===== src/rtl/ip_tx_arbiter.sv =====
// Round-robin arbiter sharing the ip_tx request/payload path between ICMP (port 0) and UDP (port 1).
// Latency: a request sampled in IDLE raises ip_tx_req on the next edge; the payload mux is combinational during XFER.
// Backpressure: requests wait in IDLE while a frame is active; a watchdog aborts frames that ip_tx never ends.
module ip_tx_arbiter #(
    parameter logic [7:0]  ICMP_TYPE = 8'd1,
    parameter logic [7:0]  UDP_TYPE  = 8'd17,
    parameter logic [19:0] WDOG_MAX  = 20'd200000
) (
    input  logic        clk,
    input  logic        rstn,
    input  logic        icmp_req,
    input  logic [15:0] icmp_length,
    input  logic        icmp_tx_ready,
    input  logic [7:0]  icmp_data,
    output logic        icmp_data_req,
    output logic        icmp_ack,
    output logic        icmp_done,
    output logic        icmp_err,
    input  logic        udp_req,
    input  logic [15:0] udp_length,
    input  logic        udp_tx_ready,
    input  logic [7:0]  udp_data,
    output logic        udp_data_req,
    output logic        udp_ack,
    output logic        udp_done,
    output logic        udp_err,
    output logic        ip_tx_req,
    input  logic        ip_tx_ack,
    output logic [7:0]  ip_send_type,
    output logic [15:0] ip_send_data_length,
    output logic [7:0]  upper_layer_data,
    output logic        upper_tx_ready,
    input  logic        upper_data_req,
    input  logic        ip_tx_end,
    output logic        busy
);

    typedef enum logic [1:0] {IDLE, REQ, XFER, DONE} state_t;

    state_t      state;
    logic        grant;
    logic        rr_ptr;
    logic [19:0] wdog;
    logic        pick;
    logic        wdog_expired;
    logic        abort;
    logic        xfer;

    // With both ports requesting, rr_ptr breaks the tie; otherwise the lone requester wins.
    assign pick         = (icmp_req && udp_req) ? rr_ptr : udp_req;
    assign wdog_expired = (wdog >= WDOG_MAX - 20'd1);
    // ack and end take precedence over a watchdog expiry in the same cycle
    assign abort        = wdog_expired &&
                          ((state == REQ && !ip_tx_ack) || (state == XFER && !ip_tx_end));
    assign xfer         = (state == XFER);

    assign upper_layer_data = xfer ? (grant ? udp_data : icmp_data) : 8'd0;
    assign upper_tx_ready   = xfer && (grant ? udp_tx_ready : icmp_tx_ready);
    assign icmp_data_req    = xfer && !grant && upper_data_req;
    assign udp_data_req     = xfer && grant && upper_data_req;

    always_ff @(posedge clk) begin
        if (!rstn) begin
            state               <= IDLE;
            grant               <= 1'b0;
            rr_ptr              <= 1'b0;
            wdog                <= 20'd0;
            ip_tx_req           <= 1'b0;
            ip_send_type        <= 8'd0;
            ip_send_data_length <= 16'd0;
            busy                <= 1'b0;
            icmp_ack            <= 1'b0;
            icmp_done           <= 1'b0;
            icmp_err            <= 1'b0;
            udp_ack             <= 1'b0;
            udp_done            <= 1'b0;
            udp_err             <= 1'b0;
        end else begin
            icmp_ack  <= 1'b0;
            icmp_done <= 1'b0;
            icmp_err  <= 1'b0;
            udp_ack   <= 1'b0;
            udp_done  <= 1'b0;
            udp_err   <= 1'b0;
            if (abort) begin
                icmp_err            <= !grant;
                udp_err             <= grant;
                rr_ptr              <= !grant;
                ip_tx_req           <= 1'b0;
                busy                <= 1'b0;
                ip_send_type        <= 8'd0;
                ip_send_data_length <= 16'd0;
                wdog                <= 20'd0;
                state               <= IDLE;
            end else begin
                case (state)
                    IDLE: begin
                        wdog <= 20'd0;
                        if (icmp_req || udp_req) begin
                            grant               <= pick;
                            ip_send_type        <= pick ? UDP_TYPE : ICMP_TYPE;
                            ip_send_data_length <= pick ? udp_length : icmp_length;
                            ip_tx_req           <= 1'b1;
                            busy                <= 1'b1;
                            state               <= REQ;
                        end
                    end
                    REQ: begin
                        wdog <= wdog + 20'd1;
                        if (ip_tx_ack) begin
                            ip_tx_req <= 1'b0;
                            icmp_ack  <= !grant;
                            udp_ack   <= grant;
                            state     <= XFER;
                        end
                    end
                    XFER: begin
                        if (ip_tx_end) begin
                            icmp_done <= !grant;
                            udp_done  <= grant;
                            rr_ptr    <= !grant;
                            busy      <= 1'b0;
                            wdog      <= 20'd0;
                            state     <= DONE;
                        end else begin
                            wdog <= wdog + 20'd1;
                        end
                    end
                    DONE: begin
                        ip_send_type        <= 8'd0;
                        ip_send_data_length <= 16'd0;
                        wdog                <= 20'd0;
                        state               <= IDLE;
                    end
                    default: state <= IDLE;
                endcase
            end
        end
    end

endmodule


===== config.mk =====
export PLATFORM = ihp-sg13g2
export DESIGN_NAME = ip_tx_arbiter
export DESIGN_NICKNAME = d
export VERILOG_FILES = /design/src/rtl/ip_tx_arbiter.sv
export SDC_FILE = /design/constraint.sdc
export NUM_CORES = 1
export LEC_CHECK = 0
export BUFFER_PORTS_ARGS = -buffer_cell sg13g2_buf_1
export CAP_MARGIN = 25
export CORE_UTILIZATION = 38
export CTS_BUF_LIST = sg13g2_buf_4
export CTS_CLUSTER_SIZE = 7
export DETAILED_ROUTE_END_ITERATION = 8
export GPL_ROUTABILITY_DRIVEN = 0
export PLACE_DENSITY = 0.68
export SETUP_SLACK_MARGIN = 0.2
export SYNTH_ARGS = -nofsm -noshare
export SYNTH_HDL_FRONTEND = slang
export SYNTH_SLANG_ARGS = --single-unit
export TNS_END_PERCENT = 30

===== constraint.sdc =====
create_clock -name clk -period 2.1 [get_ports clk]
set_input_delay 0.21 -clock clk [delete_from_list [all_inputs] [get_ports clk]]
set_output_delay 0.21 -clock clk [all_outputs]
set_load 0.005 [all_outputs]

==> results.md, run 1 <==
- Post-CTS setup buffers: 0
- Switch share: 0.1752
- Commonest non-fill, non-tap cell in the layout: buf_1
- CTS clk-pin slew, worst paths: about 0.050 ns
- Part of the power in combinational logic: 0.103
- Critical path launch point type: register
- Max VDD drop: 0.002581 V
- Synth Register Bits: 50
- Final Hold Vio Count: 0
- Min Tclk post-route: approximately 1.6 ns
- Placed Area: 5735 um^2
- Metal3 WL: 3403 um
- Max stage delay cell, worst path: dfrbpq_1
- Delay-heaviest family, CP: simple AND/OR/NAND/NOR gates
- Htree depth: 3
- Initial antenna violation count: 0
- Global-route wire length before repair: 13740 um
- Internal: between 1500 and 2000 uW
- Clock power share: 0.192
- Largest net degree at the start of global routing: 9
- Synth top area cells: dfrbpq_1 51%, nor2_1 6.9%, mux2_1 6.5%
- R2r endpoint: ip_send_data_length[14]
- Via density: roughly 5.0
- Req. time, crit path: 2.21 ns
- Sequential element share of the synthesized area: 0.5147
- Clock tree buffer depth: 2
- DIE AREA: 21580 um^2
- Top cell type's share of synthesized area: 0.5147
- # clock sinks: 50
- Crit. path cell count: 7
- Cts hold-fix bufs: 0
- Max-slew violations: 0
- Worst Tran Pin Value: 0.4991 ns
- Worst path cell trace: nor2b_1, a22oi_1, nor4_2, or3_1, buf_2, buf_1, nor2_1
- Global route overflow: 0
- Vias: 2185
- Design area: approximately 5900 um^2
- Post-layout util: 0.4832
- ANT cells: 0
- Hold_ws: 0.1858 ns
- NetSw: approximately 340 uW
- Max-capacitance violation count: 0
- Synth warn: 1
- CTS Root Cell: buf_4
- Leakage: 0.4085 uW
- Count of different cell masters after synthesis: 35
- Layout Skew: 0.003742 ns
- Hold WC Path Type: in -> reg
- Worst slew margin: 0.8009
- Worst reg2reg startpoint: state[0]
- Buffer and inverter count on the worst path: 2
- Syn Area/Cell: 17.24 um^2
- Critical path's largest stage delay: about 0.27 ns
- Fraction of layout cells with a size suffix above 1: 0.03899
- Reg power frac: 0.705
- Period Utilization, post-route: 0.7388
- Worst-Skew Late Latency: roughly 0.23 ns
- Area Growth Syn to Fin: 23.94%
- Metal4 WL: 57 um
- Worst-path maximum fanout: 8
- Die height: 146.9 um
- Nets: 489
- GRT Resource Usage Total: 0.05671
- CP Capture Type: register
- Worst Path Arrival: 1.67 ns
- RSZ-0062 raised after global routing: no
- Post-Syn Instances: 276
- Pwr/cell area: about 330 nW/um^2
- Outcome: finished clean
- CTS tree: built
- Ports: 100
- Crit Path Class: reg -> reg
- HPWL Detailed: 7563 um
- Initial drt markers: 83
- Metal2 WL: 5570 um
- Worst reg2reg setup slack: ~0.55 ns
- Chip Width: 146.9 um
- CP Capture Point: ip_send_data_length[14]
- Synth Flop Type: dfrbpq_1
- Drt drc: 0
- TritonCTS Buffers: 9
- CP startpoint: state[0]
- Vias in the first global route: 2197
- Buffers on Ports: 93
- R2R cell count: 7
- F_max: 644.6 MHz
- Placement Rows: 29
- CTS resizes: 0
- Leading area contributor after synthesis: dfrbpq_1
- Core area: 12210 um^2
- Final ANT Viol Nets: 0
- Commonest non-fill, non-tap cells in the layout: 109 x buf_1, 50 x dfrbpq_1, 50 x tiehi
- Well Taps: 0
- Final wirelength: 9030 um
- Mapped cell area: 4759 um^2
- Setup TNS: 0 ns
- Starting Density: 0.3899
- Routed wire length per instance: between 20 and 25 um
- Pins over their fanout limit: 0
- DR pass1 iterations: 6
- Setup-failing EPs final: 0
==> per-layer routing <==
| layer | global-route usage | part of all wire | vias to the layer above |
|---|---|---|---|
| Metal5 | 0 | 0 | - |
| Metal4 | 0 | 0.0063 | 0 |
| Metal3 | 0.08043 | 0.38 | 25 |
| Metal2 | 0.1557 | 0.62 | 924 |
| Metal1 | - | - | 1236 |
==> state kept, by name (all words and copies together), names as in the netlist <==
register	flops
icmp_done	1
ip_send_data_length	16
busy	1
udp_err	1
ip_send_type	2
icmp_ack	1
rr_ptr	1
udp_ack	1
wdog	20
ip_tx_req	1
icmp_err	1
grant	1
udp_done	1
state	2
==> through the flow <==
stage	worst slack [ns]	instances	power (uW)
floorplan	0.9562	330	1509
global placement	0.6387	421	1576
detailed placement	0.5787	421	1579
CTS	0.5646	436	1949
global route	0.4086	436	2015
finish	0.5485	436	1933
==> power by group through the flow <==
| stage | Combinational [uW] | Sequential (uW) | Clock [uW] |
|---|---|---|---|
| final | 200 | 1360 | 371 |
| after global routing | 227 | 1360 | 424 |
| after CTS | 200 | 1360 | 387 |
| after detailed placement | 199 | 1380 | 0 |
| after global placement | 197 | 1380 | 0 |
| after floorplan | 133 | 1380 | 0 |
==> worst min-delay path by stage <==
stage,startpoint,end,slack (ns),depth (start not counted)
CTS,ip_tx_ack,udp_ack,0.18,3
global route,rstn,udp_err,0.18,3
finish,rstn,icmp_err,0.19,3
floorplan,wdog[0],wdog[0],0.29,1
detailed placement,ip_send_type[0],ip_send_type[0],0.31,2
global placement,ip_send_type[0],ip_send_type[0],0.30,2
==> tightest hold or removal path, stage by stage <==
cell and delay, ns:
buf_1 0.08, o21ai_1 0.07, nor2_1 0.03
==> layout make-up <==
| type | count | area (um^2) |
|---|---|---|
| tie cells | 56 | 406.4 |
| fillers | 747 | 6309 |
| clock inverters | 6 | 32.66 |
| flip-flops and latches | 50 | 2449 |
| inverters | 9 | 48.99 |
| multi-input cells | 196 | 2030 |
| clock buffers | 9 | 130.6 |
| repair buffers | 110 | 800.2 |
==> synthesized netlist by cell type (2+ instances only) <==
| cell type | instances |
|---|---|
| nor4_2 | 2 |
| a21oi_1 | 17 |
| xor2_1 | 10 |
| xnor2_1 | 9 |
| buf_8 | 4 |
| nand2_1 | 33 |
| a22oi_1 | 17 |
| buf_1 | 11 |
| buf_2 | 3 |
| nand3_1 | 2 |
| nor3_2 | 2 |
| nand4_1 | 6 |
| inv_1 | 9 |
| dfrbpq_1 | 50 |
| nor2_1 | 45 |
| o21ai_1 | 9 |
| nor4_1 | 3 |
| mux2_1 | 17 |
| and3_1 | 4 |
| nor3_1 | 5 |
| nor2b_1 | 4 |
==> cell families after synthesis <==
kind of cell / Yosys count / share of synthesized area
multiplexers: 17 / 0.06482
other: 2 / 0.003050
XOR/XNOR: 19 / 0.05796
buffers and inverters: 28 / 0.05567
AO/OA/AOI/OAI: 45 / 0.09443
flip-flops: 50 / 0.5147
AND/OR/NAND/NOR: 115 / 0.2093
(Power assumes the default switching activity.)
==> inputs of run 2 (changes only) <==
==> constraint.sdc (replaced) <==
create_clock -name clk -period 1.6 [get_ports clk]
set_input_delay 0.16 -clock clk [delete_from_list [all_inputs] [get_ports clk]]
set_output_delay 0.16 -clock clk [all_outputs]
set_load 0.005 [all_outputs]
==> results.md, run 2 (same netlist as run 1, synthesis figures left out) <==
- Outcome: finished clean
- Critical path launch point type: register
- Vias in the first global route: 2244 (+2.1%)
- Die height: 146.9 um (unchanged)
- Largest net degree at the start of global routing: 9 (unchanged)
- Global-route wire length before repair: 14600 um (+6.2%)
- Placement Rows: 29 (unchanged)
- Buffer and inverter count on the worst path: 1 (-1)
- Worst reg2reg setup slack: 0.28 ns (-0.27 ns)
- Nets: 508 (+3.9%)
- Req. time, crit path: 1.71 ns (-0.50 ns)
- Biggest regs: wdog x20, ip_send_data_length x16
- Max-capacitance violation count: 0 (unchanged)
- Starting Density: 0.3899 (unchanged)
- DIE AREA: 21580 um^2 (unchanged)
- Area occupied by multi-input gates: 2032 um^2 (about the same)
- CP Capture Type: register
- Largest Register: wdog
- HP Start: rstn
- Commonest non-fill, non-tap cells in the layout: 121 x buf_1, 50 x tiehi, 49 x dfrbpq_1
- Buffers on Ports: 93 (unchanged)
- Fill count: 726 (-2.8%)
- Delay-heaviest family, CP: simple AND/OR/NAND/NOR gates
- Drt drc: 0 (unchanged)
- Via density: 4.941 (-1.4%)
- RSZ-0062 raised after global routing: yes
- Initial antenna violation count: 0 (unchanged)
- Post-layout util: 0.4963 (+0.01308)
- Max stage delay cell, worst path: dfrbpq_1
- Worst Path Arrival: 1.44 ns (-0.23 ns)
- Initial drt markers: 94 (+13%)
- TritonCTS Buffers: 9 (unchanged)
- Final ANT Viol Nets: 0 (unchanged)
- Max FFs per register: 20 (unchanged)
- R2R cell count: 6 (-1)
- Non-Filler Instances: 455 (+4.4%)
- Clock tree buffer depth: 2 (unchanged)
- Well Taps: 0 (unchanged)
- Worst-Skew Late Latency: 0.23 ns (about the same)
- Pwr/cell area: 421.4 nW/um^2 (+29%)
- Final Hold Vio Count: 0 (unchanged)
- CTS Root Cell: buf_4
- Leakage: 0.4037 uW (-1.2%)
- CTS tree: built
- Worst path cell trace: nor2b_2, a22oi_1, nor4_2, or3_2, buf_1, nor3_1
- Crit. path cell count: 6 (-1)
- F_max: 755.0 MHz (+17%)
- HPWL Detailed: 7675 um (+1.5%)
- Worst slew margin: 0.9016 (+0.1007)
- Tot Pwr: 2553 uW (+32%)
- Area Growth Syn to Fin: 27.30%
- Crit Path Class: reg -> reg
- DP Cell Count: 426 (+1.2%)
- Period Utilization, post-route: 0.8279 (+0.08907)
- Commonest non-fill, non-tap cell in the layout: buf_1
- DR pass1 iterations: 4 (-2)
- Max VDD drop: 0.008365 V (+220%)
- Setup-failing EPs final: 0 (unchanged)
- R2r endpoint: udp_ack
- Ports: 100 (unchanged)
- Max-slew violations: 0 (unchanged)
- GRT Resource Usage Total: 0.05991 (+0.003207)
- # clock sinks: 50 (unchanged)
- Dpl ws: 0.2026 ns (-0.3761 ns)
- Register area: 2451 um^2 (about the same)
- Core area: 12210 um^2 (unchanged)
- CTS clk-pin slew, worst paths: 0.05 ns (about the same)
- Worst reg2reg startpoint: state[1]
- Routed wire length per instance: 20.60 um (-0.55%)
- Worst Slack Setup Final: 0.2754 ns (-0.2731 ns)
- Worst Tran Pin Value: 0.2467 ns (-0.2524 ns)
- Critical path's largest stage delay: 0.25 ns (-0.02 ns)
- Chip Width: 146.9 um (unchanged)
- Hold path depth: 3 (unchanged)
- Final wirelength: 9372 um (+3.8%)
- Layout Skew: 0.005310 ns (+0.001568 ns)
- Min Tclk post-route: 1.325 ns (-0.2269 ns)
- Hold WC Path Type: in -> reg
- Pins over their fanout limit: 0 (unchanged)
- Worst-path maximum fanout: 7 (-1)
- Global route overflow: 0 (unchanged)
- WHS Endpoint: icmp_err
- ANT cells: 0 (unchanged)
- Setup TNS: 0 ns (unchanged)
- Fraction of layout cells with a size suffix above 1: 0.05714 (+0.01815)
- Vias: 2248 (+2.9%)
- Htree depth: 3 (unchanged)
==> run 2: changes by cell type in the layout (fill, tap and decap cells not counted), sizes merged <==
cell  previous run  this run
buf            119       138
==> run 2: what timing repair did <==
item                                    4_1_cts  5_1_grt
hold buffers                                  0        0
endpoints found under the setup margin        3       42
pin swaps                                     0        3
setup buffers                                 0       14
resized for setup                             1        2
==> run 2: area by class of cell <==
type / count / share of cell area
clock buffers: 9 / 0.02156
tie cells: 56 / 0.06709
multi-input cells: 196 / 0.3354
flip-flops and latches: 50 / 0.4046
clock inverters: 6 / 0.005391
inverters: 9 / 0.008086
repair buffers: 129 / 0.1578
==> run 2: per-stage QoR <==
step	cell area, um^2	hold slack (ns)
final	6058	0.1399
after global routing	6058	0.1347
after CTS	5940	0.1237
after detailed placement	5775	0.3087
after global placement	5775	0.3009
after floorplan	5151	0.2621
==> run 2: routing by layer <==
layer | up-vias | part of all wire | routed length [um] | track usage
Metal5 | - | 0 | 0 | 0
Metal3 | 27 | 0.37 | 3421 | 0.07848
Metal2 | 950 | 0.62 | 5803 | 0.1714
Metal1 | 1271 | - | - | -
Metal4 | 0 | 0.016 | 148 | 0.001716
==> run 2: worst reg2reg max path, stage delays in order, from the launching register on <==
cell and delay [ns]:
dfrbpq_1 0.25, nor2b_2 0.19, a22oi_1 0.13, nor4_2 0.22, or3_2 0.20, buf_1 0.16, nor3_1 0.07
==> run 2: worst max path at each step <==
stage              from                      to  slack (ns)
2_1_floorplan   wdog[0]                wdog[19]        0.46
3_3_place_gp   state[0]  ip_send_data_length[9]        0.23
3_5_place_dp   state[0]  ip_send_data_length[6]        0.20
4_1_cts        state[0]                wdog[13]        0.22
5_1_grt         wdog[0]                 udp_ack        0.18
6_report       state[1]                 udp_ack        0.28
==> run 2: power breakdown <==
group / internal (uW) / switching, uW / total [uW]
clock: 218 / 266 / 485
combinational: 123 / 155 / 278
sequential: 1760 / 27.5 / 1790
total: 2100 / 448 / 2550
==> inputs of run 3 (changes only) <==
==> constraint.sdc (replaced) <==
create_clock -name clk -period 1.3 [get_ports clk]
set_input_delay 0.13 -clock clk [delete_from_list [all_inputs] [get_ports clk]]
set_output_delay 0.13 -clock clk [all_outputs]
set_load 0.005 [all_outputs]
==> results.md, run 3 (same netlist as run 1, synthesis figures left out) <==
- Final Hold Vio Count: 0 (unchanged)
- Worst path cell trace: and4_1, a221oi_1, nor4_2, or3_2, buf_8, nor3_2
- Metal4 WL: 30 um (-80%)
- Min Tclk post-route: 1.192 ns (-0.1328 ns)
- Htree depth: 3 (unchanged)
- Initial antenna violation count: 0 (unchanged)
- Area Growth Syn to Fin: 33.24%
- Outcome: finished clean
- Fill count: 721 (-0.69%)
- F_max: 839.1 MHz (+11%)
- HPWL Detailed: 7676 um (about the same)
- Chip Width: 146.9 um (unchanged)
- Core area: 12210 um^2 (unchanged)
- Drt drc: 0 (unchanged)
- Max-slew violations: 0 (unchanged)
- # clock sinks: 50 (unchanged)
- CTS tree: built
- RSZ-0062 raised after global routing: yes
- Global route overflow: 0 (unchanged)
- Well Taps: 0 (unchanged)
- Post-layout util: 0.5195 (+0.02319)
- Nets: 515 (+1.4%)
- Max FFs per register: 20 (unchanged)
- Critical path launch point type: register
- Worst-Skew Late Latency: 0.23 ns (about the same)
- Pwr/cell area: 503.7 nW/um^2 (+20%)
- Largest Register: wdog
- Layout Skew: 0.007624 ns (+0.002314 ns)
- Placed Area: 5851 um^2 (+1.3%)
- Ports: 100 (unchanged)
- TritonCTS Buffers: 9 (unchanged)
- CP Capture Type: register
- Initial drt markers: 88 (-6.4%)
- Tot Pwr: 3194 uW (+25%)
- Fraction of layout cells with a size suffix above 1: 0.1385 (+0.08139)
- Largest net degree at the start of global routing: 9 (unchanged)
- Worst Path Arrival: 1.30 ns (-0.14 ns)
- Worst-path maximum fanout: 6 (-1)
- Register area: 2469 um^2 (+0.74%)
- Setup TNS: 0 ns (unchanged)
- Buffers on Ports: 93 (unchanged)
- Delay-heaviest family, CP: simple AND/OR/NAND/NOR gates
- Final wirelength: 9450 um (+0.83%)
- Max-capacitance violation count: 0 (unchanged)
- DR pass1 iterations: 3 (-1)
- Crit Path Class: reg -> reg
- Critical path's largest stage delay: 0.29 ns (+0.04 ns)
- Commonest non-fill, non-tap cell in the layout: buf_1
- Placement Rows: 29 (unchanged)
- Final ANT Viol Nets: 0 (unchanged)
- Metal2 WL: 5987 um (+3.2%)
- Vias: 2214 (-1.5%)
- Commonest non-fill, non-tap cells in the layout: 120 x buf_1, 50 x tiehi, 39 x dfrbpq_1
- Max VDD drop: 0.02152 V (+160%)
- DIE AREA: 21580 um^2 (unchanged)
- Worst slew margin: 0.9088 (+0.007188)
- Setup-failing EPs final: 0 (unchanged)
- CTS clk-pin slew, worst paths: 0.05 ns (about the same)
- Vias in the first global route: 2243 (-0.045%)
- Req. time, crit path: 1.41 ns (-0.30 ns)
- Leakage: 0.3905 uW (-3.3%)
- Routed wire length per instance: 20.45 um (-0.70%)
- Design area: 6341 um^2 (+4.7%)
- Worst Tran Pin Value: 0.2287 ns (-0.01802 ns)
- Pins over their fanout limit: 0 (unchanged)
- Max stage delay cell, worst path: or3_2
- Buffer and inverter count on the worst path: 1 (unchanged)
- GRT Resource Usage Total: 0.05917 (-0.0007437)
- ANT cells: 0 (unchanged)
- Area occupied by multi-input gates: 2125 um^2 (+4.6%)
- CTS Root Cell: buf_4
- Global-route wire length before repair: 14550 um (-0.34%)
- Starting Density: 0.3899 (unchanged)
- Period Utilization, post-route: 0.9168 (+0.08890)
- Metal3 WL: 3432 um (+0.32%)
- Via density: 4.792 (-3.0%)
- Clock tree buffer depth: 2 (unchanged)
- Hold WC Path Type: in -> reg
- Die height: 146.9 um (unchanged)
- Biggest regs: wdog x20, ip_send_data_length x16
[run 3: changes by cell type in the layout (fill, tap and decap cells not counted), moves of 4 or more]
| cell | delta |
|---|---|
| dfrbpq_2 | +10 |
| nor2_2 | +8 |
| nor3_1 | -4 |
| nor2_1 | -8 |
| buf_8 | +6 |
| nor3_2 | +4 |
| dfrbpq_1 | -10 |
[run 3: worst min-delay path, cell delays in order]
cell,delay [ns]
buf_1,0.08
o21ai_1,0.07
nor2_1,0.04
[run 3: metal layers]
layer   global-route usage  part of all wire  vias up
Metal1                   -                 -     1291
Metal4                   0            0.0032        0
Metal5                   0                 0        -
Metal3             0.08157              0.36        8
Metal2              0.1656              0.63      915
[run 3: area by class of cell]
type | instances | area share
flip-flops and latches | 50 | 0.3894
multi-input cells | 196 | 0.3351
repair buffers | 136 | 0.1774
tie cells | 56 | 0.06409
clock buffers | 9 | 0.02060
inverters | 9 | 0.008298
clock inverters | 6 | 0.005150
[run 3: through the flow]
stage | worst slack, ns | cells | hold slack (ns)
finish | 0.1082 | 462 | 0.1211
global route | 0.05102 | 462 | 0.1359
CTS | 0.1115 | 459 | 0.1190
detailed placement | -0.03990 | 432 | 0.3099
global placement | 0.05569 | 432 | 0.2991
floorplan | 0.1867 | 330 | 0.2321
[run 3: power by group]
group          internal, uW  total (uW)  switching (uW)
logic                   182         392             210
registers              2170        2200            29.8
clock network           269         600             331
[run 3: path summary, 6_finish.rpt]
check,start,to,slack (ns),depth (start not counted)
hold / removal,rstn,icmp_err,0.12,3
setup / recovery,wdog[0],icmp_ack,0.11,6
hold reg to reg,wdog[0],wdog[0],0.30,1
setup reg to reg,wdog[0],icmp_ack,0.11,6
[run 3: timing repair]
item / CTS / global route
setup buffers: 12 / 3
hold buffers: 0 / 0
pin swaps: 13 / 11
setup endpoints to repair: 56 / 58
gates cloned: 0 / 0
gates resized for setup: 39 / 10
